### src/rtl/simd_mac_pipe.sv
// simd_mac_pipe: packed-SIMD lane multiplier / dot-product accumulator with
// configurable latency, valid/ready back-pressure, flush and saturating DOT.
module simd_mac_pipe #(
  parameter int XLEN          = 32,
  parameter int LANE_W        = 8,
  parameter int PIPE_STAGES   = 2,
  parameter int TRANS_ID_BITS = 3
) (
  input  logic                     clk_i,
  input  logic                     rst_ni,
  input  logic                     flush_i,
  input  logic                     valid_i,
  output logic                     ready_o,
  input  logic [1:0]               op_i,
  input  logic                     signed_a_i,
  input  logic                     signed_b_i,
  input  logic [TRANS_ID_BITS-1:0] trans_id_i,
  input  logic [XLEN-1:0]          operand_a_i,
  input  logic [XLEN-1:0]          operand_b_i,
  input  logic [XLEN-1:0]          operand_c_i,
  output logic                     valid_o,
  input  logic                     ready_i,
  output logic [XLEN-1:0]          result_o,
  output logic [TRANS_ID_BITS-1:0] trans_id_o,
  output logic                     busy_o
);
  localparam int NL  = XLEN / LANE_W;
  localparam int PW  = 2 * LANE_W + 2;
  localparam int SW  = XLEN + 2 * LANE_W + 2;
  localparam int PRE = PIPE_STAGES - 1;
  localparam logic signed [SW-1:0] SMAX = SW'({1'b0, {(XLEN-1){1'b1}}});
  localparam logic signed [SW-1:0] SMIN = ~SMAX;
  typedef struct packed {
    logic [1:0]               op;
    logic                     sa;
    logic                     sb;
    logic [TRANS_ID_BITS-1:0] tid;
    logic [XLEN-1:0]          a;
    logic [XLEN-1:0]          b;
    logic [XLEN-1:0]          c;
  } op_t;
  op_t  in_op, src;
  logic advance, accept, src_v, pre_busy;
  logic valid_q, valid_d;
  logic [XLEN-1:0] result_q, result_d;
  logic [TRANS_ID_BITS-1:0] tid_q, tid_d;
  assign in_op   = '{op: op_i, sa: signed_a_i, sb: signed_b_i, tid: trans_id_i,
                     a: operand_a_i, b: operand_b_i, c: operand_c_i};
  assign advance = !(valid_q && !ready_i);
  assign accept  = valid_i && advance;
  assign ready_o = advance;
  // Operands ride unchanged through the leading stages; arithmetic happens
  // in front of the output register.
  generate
    if (PRE > 0) begin : g_pre
      op_t pre_q [PRE];
      op_t pre_d [PRE];
      logic [PRE-1:0] pv_q, pv_d;
      always_comb begin
        pv_d[0]  = flush_i ? 1'b0 : advance ? accept : pv_q[0];
        pre_d[0] = advance ? in_op : pre_q[0];
        for (int s = 1; s < PRE; s++) begin
          pv_d[s]  = flush_i ? 1'b0 : advance ? pv_q[s-1] : pv_q[s];
          pre_d[s] = advance ? pre_q[s-1] : pre_q[s];
        end
      end
      always_ff @(posedge clk_i or negedge rst_ni) begin
        if (!rst_ni) pv_q <= '0;
        else         pv_q <= pv_d;
      end
      always_ff @(posedge clk_i) pre_q <= pre_d;
      assign src      = pre_q[PRE-1];
      assign src_v    = pv_q[PRE-1];
      assign pre_busy = |pv_q;
    end else begin : g_nopre
      assign src      = in_op;
      assign src_v    = accept;
      assign pre_busy = 1'b0;
    end
  endgenerate
  logic signed [LANE_W:0]  ea, eb;
  logic signed [PW-1:0]    p;
  logic signed [SW-1:0]    sum;
  logic [XLEN-1:0]         lo, hi, sat, res;
  always_comb begin
    ea  = '0;
    eb  = '0;
    p   = '0;
    lo  = '0;
    hi  = '0;
    sum = SW'($signed(src.c));
    for (int i = 0; i < NL; i++) begin
      ea = {src.sa & src.a[i*LANE_W+LANE_W-1], src.a[i*LANE_W +: LANE_W]};
      eb = {src.sb & src.b[i*LANE_W+LANE_W-1], src.b[i*LANE_W +: LANE_W]};
      p  = PW'(ea) * PW'(eb);
      lo[i*LANE_W +: LANE_W] = p[LANE_W-1:0];
      hi[i*LANE_W +: LANE_W] = p[2*LANE_W-1:LANE_W];
      sum = sum + SW'(p);
    end
    sat = sum > SMAX ? {1'b0, {(XLEN-1){1'b1}}} :
          sum < SMIN ? {1'b1, {(XLEN-1){1'b0}}} : sum[XLEN-1:0];
    res = src.op == 2'd0 ? lo :
          src.op == 2'd1 ? hi :
          src.op == 2'd2 ? sum[XLEN-1:0] : sat;
  end
  always_comb begin
    valid_d  = flush_i ? 1'b0 : advance ? src_v : valid_q;
    result_d = (advance && src_v) ? res : result_q;
    tid_d    = (advance && src_v) ? src.tid : tid_q;
  end
  always_ff @(posedge clk_i or negedge rst_ni) begin
    if (!rst_ni) begin
      valid_q  <= 1'b0;
      result_q <= '0;
      tid_q    <= '0;
    end else begin
      valid_q  <= valid_d;
      result_q <= result_d;
      tid_q    <= tid_d;
    end
  end
  assign valid_o    = valid_q;
  assign result_o   = result_q;
  assign trans_id_o = tid_q;
  assign busy_o     = valid_q | pre_busy;
endmodule

### config.mk
export PLATFORM = asap7
export DESIGN_NAME = simd_mac_pipe
export DESIGN_NICKNAME = d
export VERILOG_FILES = /design/src/rtl/simd_mac_pipe.sv
export SDC_FILE = /design/constraint.sdc
export NUM_CORES = 1
export LEC_CHECK = 0
export BUFFER_PORTS_ARGS = -buffer_cell BUFx4_ASAP7_75t_R
export CAP_MARGIN = 0
export CORE_MARGIN = 1.2
export CORE_UTILIZATION = 60
export CORNER = BC
export DETAILED_ROUTE_END_ITERATION = 10
export PLACE_DENSITY = 0.79
export SLEW_MARGIN = 20
export SYNTH_ARGS = -nofsm -noshare
export SYNTH_HDL_FRONTEND = slang
export SYNTH_SLANG_ARGS = --single-unit
### constraint.sdc
# times in ps, capacitances in fF
create_clock -name clk_i -period 2210 [get_ports clk_i]
set_input_delay 221 -clock clk_i [delete_from_list [all_inputs] [get_ports clk_i]]
set_output_delay 221 -clock clk_i [all_outputs]
set_load 5 [all_outputs]
== After elaboration in Yosys (flattened, before gate mapping) ==
Cells that the tools add are included.

* Register bits: 140
* Bits in latches: 0
* RAM bits: 0
* Memory bits (read-only): 0
* Input port bits: 108
* Output and inout bits: 38
* Logic and storage cells: 48
* Memories kept: 0

* Add/sub/neg operators: 4
* Multiply operators: 4
* Divide/modulo/power cells: 0
* Order comparisons: 2
* Eq/ne operators: 3
* Shift operators: 0
* Muxes and demuxes: 9
* Bitwise gates (word level): 9
* Reductions and logical operators: 6

{| class="wikitable"
|+ Operators with widths
! operator !! number
|-
| $mux 32 || 5
|-
| $mul 9x9->18 || 4
|-
| $add 35x18->36 || 1
|-
| $gt 36x32->1 const B || 1
|-
| $lt 36x32->1 const B || 1
|-
| $add 34x18->35 || 1
|-
| $add 33x18->34 || 1
|-
| $add 32x18->33 || 1
|-
| $and 1x1->1 || 8
|-
| $mux 1 || 4
|-
| $logic_and 1x1->1 || 3
|-
| $eq 2x1->1 const B || 1
|-
| $eq 2x2->1 const B || 1
|-
| $logic_not 1->1 || 2
|-
| $logic_not 2->1 || 1
|-
| $ne 2x2->1 const B || 1
|-
| $or 1x1->1 || 1
|}

== Longest topological paths before layout ==
* Depth after elaboration: 12
* Mapped depth: 41
* Gate-level depth less buffers: 36

== Worst setup path after synthesis ==
Ideal clock, no wire load.

* Path kind: reg-to-reg
* Start: reg g_pre.pre_q[99] (netlist name)
* End: reg result_q[18], in the netlist result_o[18]
* Library setup time: 14.8 ps
* Arrival: 1090.2 ps
* Required time: 2195.2 ps
* Slack: 1105.0 ps
* Cell stages (with the launch flop): 40
* Path buffers: 5
* Clock period less this slack: 1105.0 ps
* Cells stage by stage: DFFHQNx1 INVx1 BUFx3 BUFx2 BUFx2 NAND2x1 XNOR2x2 NOR2x1 XNOR2x2 FAx1 INVx1 FAx1 INVx1 FAx1 INVx1 FAx1 OR3x1 MAJx2 (+4 left out) FAx1 AND2x2 INVx1 FAx1 FAx1 OA22x2 OR4x1 OA211x2 OA211x2 OR2x2 AO221x1 OR3x1 OR5x1 AND4x2 BUFx12f BUFx12f OAI21x1 AO222x2

* Longest elaborated chain between the ends: 12
* Elaborated cells on any way between the ends: 19
* Those cells by class: add/sub: 4; mul: 4; order compare: 2; mux: 5; bitwise: 4

{| class="wikitable"
|+ RTL lines
! what !! line !! source
|-
| start: declaration || 56 || <nowiki>op_t pre_q [PRE];</nowiki>
|-
| start signal: assignment || 71 || <nowiki>always_ff @(posedge clk_i) pre_q <= pre_d;</nowiki>
|-
| $and 1x1->1 || 94 || <nowiki>eb = {src.sb & src.b[i*LANE_W+LANE_W-1], src.b[i*LANE_W +: LANE_W]};</nowiki>
|-
| $mul 9x9->18 || 95 || <nowiki>p = PW'(ea) * PW'(eb);</nowiki>
|-
| $add 32x18->33 || 98 || <nowiki>sum = sum + SW'(p);</nowiki>
|-
| $add 33x18->34 || 98 ||
|-
| $add 34x18->35 || 98 ||
|-
| $add 35x18->36 || 98 ||
|-
| $lt 36x32->1 || 101 || <nowiki>sum < SMIN ? {1'b1, {(XLEN-1){1'b0}}} : sum[XLEN-1:0];</nowiki>
|-
| $mux 32 || 101 ||
|-
| $mux 32 || 100 || <nowiki>sat = sum > SMAX ? {1'b0, {(XLEN-1){1'b1}}} :</nowiki>
|-
| $mux 32 || 104 || <nowiki>src.op == 2'd2 ? sum[XLEN-1:0] : sat;</nowiki>
|-
| $mux 32 * || 103 || <nowiki>src.op == 2'd1 ? hi :</nowiki>
|-
| $mux 32 * || 102 || <nowiki>res = src.op == 2'd0 ? lo :</nowiki>
|-
| end signal: assignment || 118 || <nowiki>result_q <= result_d;</nowiki>
|-
| end: declaration || 45 || <nowiki>logic [XLEN-1:0] result_q, result_d;</nowiki>
|}

Mark *: on every way between the ends. The rest lies on a longest branch, timed or not.
A chain may end at the register's enable or synchronous reset.

== Worst setup path after layout ==
* Start: reg g_pre.pre_q[100] (netlist name)
* End: reg result_q[8], in the netlist result_o[8]

* Longest elaborated chain between the ends: 12
* Elaborated cells on any way between the ends: 19
* Those cells by class: add/sub: 4; mul: 4; order compare: 2; mux: 5; bitwise: 4

{| class="wikitable"
|+ RTL lines
! what !! line !! source
|-
| $and 1x1->1 || 93 || <nowiki>ea = {src.sa & src.a[i*LANE_W+LANE_W-1], src.a[i*LANE_W +: LANE_W]};</nowiki>
|-
| $mul 9x9->18 || 95 ||
|-
| $add 32x18->33 || 98 ||
|-
| $add 33x18->34 || 98 ||
|-
| $add 34x18->35 || 98 ||
|-
| $add 35x18->36 || 98 ||
|-
| $lt 36x32->1 || 101 ||
|-
| $mux 32 || 101 ||
|-
| $mux 32 || 100 ||
|-
| $mux 32 || 104 ||
|-
| $mux 32 * || 103 ||
|-
| $mux 32 * || 102 ||
|}

Marked as above.

==> reports/metrics.csv <==
metric,value,unit
status,"complete, no violations",
hpwlAfterDp,5321,um
cp_data_arrival_time,1272,ps
worst_slew_pin_slew,222.4,ps
worstSetupPathType,flip-flop to flip-flop,
drtIter0Drc,567,
first_pass_iters,4,
yosysTopAreaCellShare,19.15,%
grtUsagem3,26.43,%
grt_pass1_vias,20410,
hold_buffers,0,
vias_per_cell,7.363,
grt_usage,12.48,%
ys_ff_latch,140,
hold_path.class,flip-flop to flip-flop,
min_from,g_pre.pre_q[97],
crit_start,g_pre.pre_q[100],
cts_resized,0,
cts_root_buf,BUFx8,
synth_warnings,1,
grt_max_degree,72,
final_nets,3080,
clk_pin_slew_worst_paths,11,ps
ant_nets,0,
gr-usage-m4,3.549,%
m2_usage,27.92,%
drv_slew,0,
period_share,54.95,%
syn-mean-instance-area,0.1202,um^2
synth_most_common_cell,INVx1,
finalClockSkew,23.43,ps
setup_viol,0,
cts_sinks,140,
cts_setup_buffers,0,
wl,6441,um
rows,84,
synth.top_cells.by_area,"FAx1, XNOR2x2, DFFHQNx1",
maxCapViolations,0,
endpoint_kind,flip-flop,
port_buffers,145,
max_freq,823.4,MHz
hold_viol,0,
synthArstFlopShare,26.43,%
grt_pass1_wl,10290,um
synth_flop_cell,DFFHQNx1,
diodes,0,
io_pins,146,
drc,0,
cp_data_required_time,2267,ps
cp-start-kind,flip-flop,
drive_above_1_share,35.19,%
synthCells,2608,
htree_levels,4,
die_h,25.25,um
tns,0,ps
cp_slowest_stage_delay,105,ps
synth_cell_types,53,
cts.path.max_buffers,2,
grt.busiest_layer,M2,
yosys.area.top_type,FAx1,
syn_to_final_growth,5.574,%
relSlewSlack,30.51,%
die_area,637.7,um^2
vias,21050,
wire_per_inst,2.253,um
rsz0062_at_grt,false,
crit_fanout,27,
crit_path_top_delay_cell,DFFHQNx1,
gp_congestion,0.6052,
core_area,516.8,um^2
die_x,25.25,um
syn_area,313.4,um^2
crit_top_cell,FAx1,
clk_latency,80,ps
grt_overflow,0,
yosysSeqAreaShare,14.06,%
cts_tree,built,
r2r-start,g_pre.pre_q[100],
cts_buffers,17,
start_util,60.63,%
fin_crit,1214,ps
ys_top_cells_by_count,"INVx1, NOR2x1, FAx1",
routing by layer:
layer / part of all wire, % / wire, um
M2: 33 / 2153
M7: 0 / 0
M6: 0 / 0
M4: 12 / 767
M3: 52 / 3351
M5: 2.6 / 167
cells by family (layout without fill, tap and decap cells):
group           after synthesis  in the layout  synth area share [%]
simple gates                748            748                 21.38
buf+inv                     601            648                 10.02
compound gates              402            402                 14.60
fa+ha+maj                   386            386                 23.00
xor+xnor                    330            330                 16.93
flops                       140            140                 14.06
other cells                   1             37               0.01396
metrics by stage:
| step | util (%) | worst slack (ps) | std cells | instance area, um^2 | hold slack, ps |
|---|---|---|---|---|---|
| after detailed placement | 62.70 | 1002 | 2827 | 324.1 | 38.79 |
| final | 64.01 | 995.5 | 2859 | 330.8 | 37.29 |
| after global routing | 64.01 | 965.5 | 2859 | 330.8 | 39.46 |
| after CTS | 64.01 | 998.1 | 2859 | 330.8 | 39.01 |
| after global placement | 62.70 | 1020 | 2827 | 324.1 | 38.76 |
| after floorplan | - | 1105 | 2644 | 314.9 | 37.25 |
registers in the layout, indices dropped and copies added (netlist names):
| name | cells |
|---|---|
| g_pre.pre_q | 87 |
| result_o | 32 |
| ea | 8 |
| eb | 8 |
| trans_id_o | 3 |
| g_pre.pv_q | 1 |
| valid_o | 1 |
final cells by class:
type | instances | area [um^2]
Tap cell | 168 | 4.899
Sequential cell | 140 | 44.06
Multi-Input combinational cell | 1866 | 237.9
Timing Repair Buffer | 149 | 15.15
Tie cell | 37 | 1.618
Clock buffer | 18 | 5.380
Fill cell | 2644 | 186.0
Inverter | 467 | 20.46
Clock inverter | 14 | 1.400
critical path, delay by kind of cell, from the launching register on:
kind	cells	cell delay (ps)
AOI/OAI and AO/OA	9	228
xor gates and xnor gates	1	31
adders and majority gates	8	414
buffers and inverters	5	166
DFF	1	105
and+or+nand+nor	8	231
layout by cell type (no fill, tap or decap), types with 5 or more instances in the layout:
master	Yosys	final
INVx3	0	6
TIEHIx1	1	37
AOI21x1	14	14
AND2x2	87	87
AO221x1	10	10
OR5x1	6	6
AOI22x1	8	8
AO222x2	8	8
OR3x1	58	58
OA31x2	5	5
OA21x2	73	73
XNOR2x2	241	241
XNOR2x1	7	7
OAI22x1	10	10
DFFHQNx1	103	103
DFFASRHQNx1	37	37
NAND3x1	5	5
AO22x1	9	9
BUFx16f	0	16
AO21x1	160	160
FAx1	294	294
AND3x1	20	20
AO31x2	6	6
XOR2x2	81	81
AOI211x1	6	6
OAI21x1	40	40
MAJx2	92	92
OR2x2	127	127
NAND2x1	69	69
OA22x2	11	11
NOR2x1	339	339
OR4x1	22	22
AO32x1	7	7
AOI221x1	6	6
OA211x2	20	20
INVx1	467	467
BUFx4	0	145
worst paths after layout:
path	slack [ps]	depth (start not counted)	to
max in group asynchronous	2010	1	result_o[19]
min in group asynchronous	151	1	result_o[26]
min reg2reg	37	2	trans_id_o[1]
max	996	31	result_o[8]
min	37	2	trans_id_o[1]
max reg2reg	996	31	result_o[8]
Power is not shown: default switching activity piles up to over one toggle a cycle in this logic, so the estimate is an artifact.
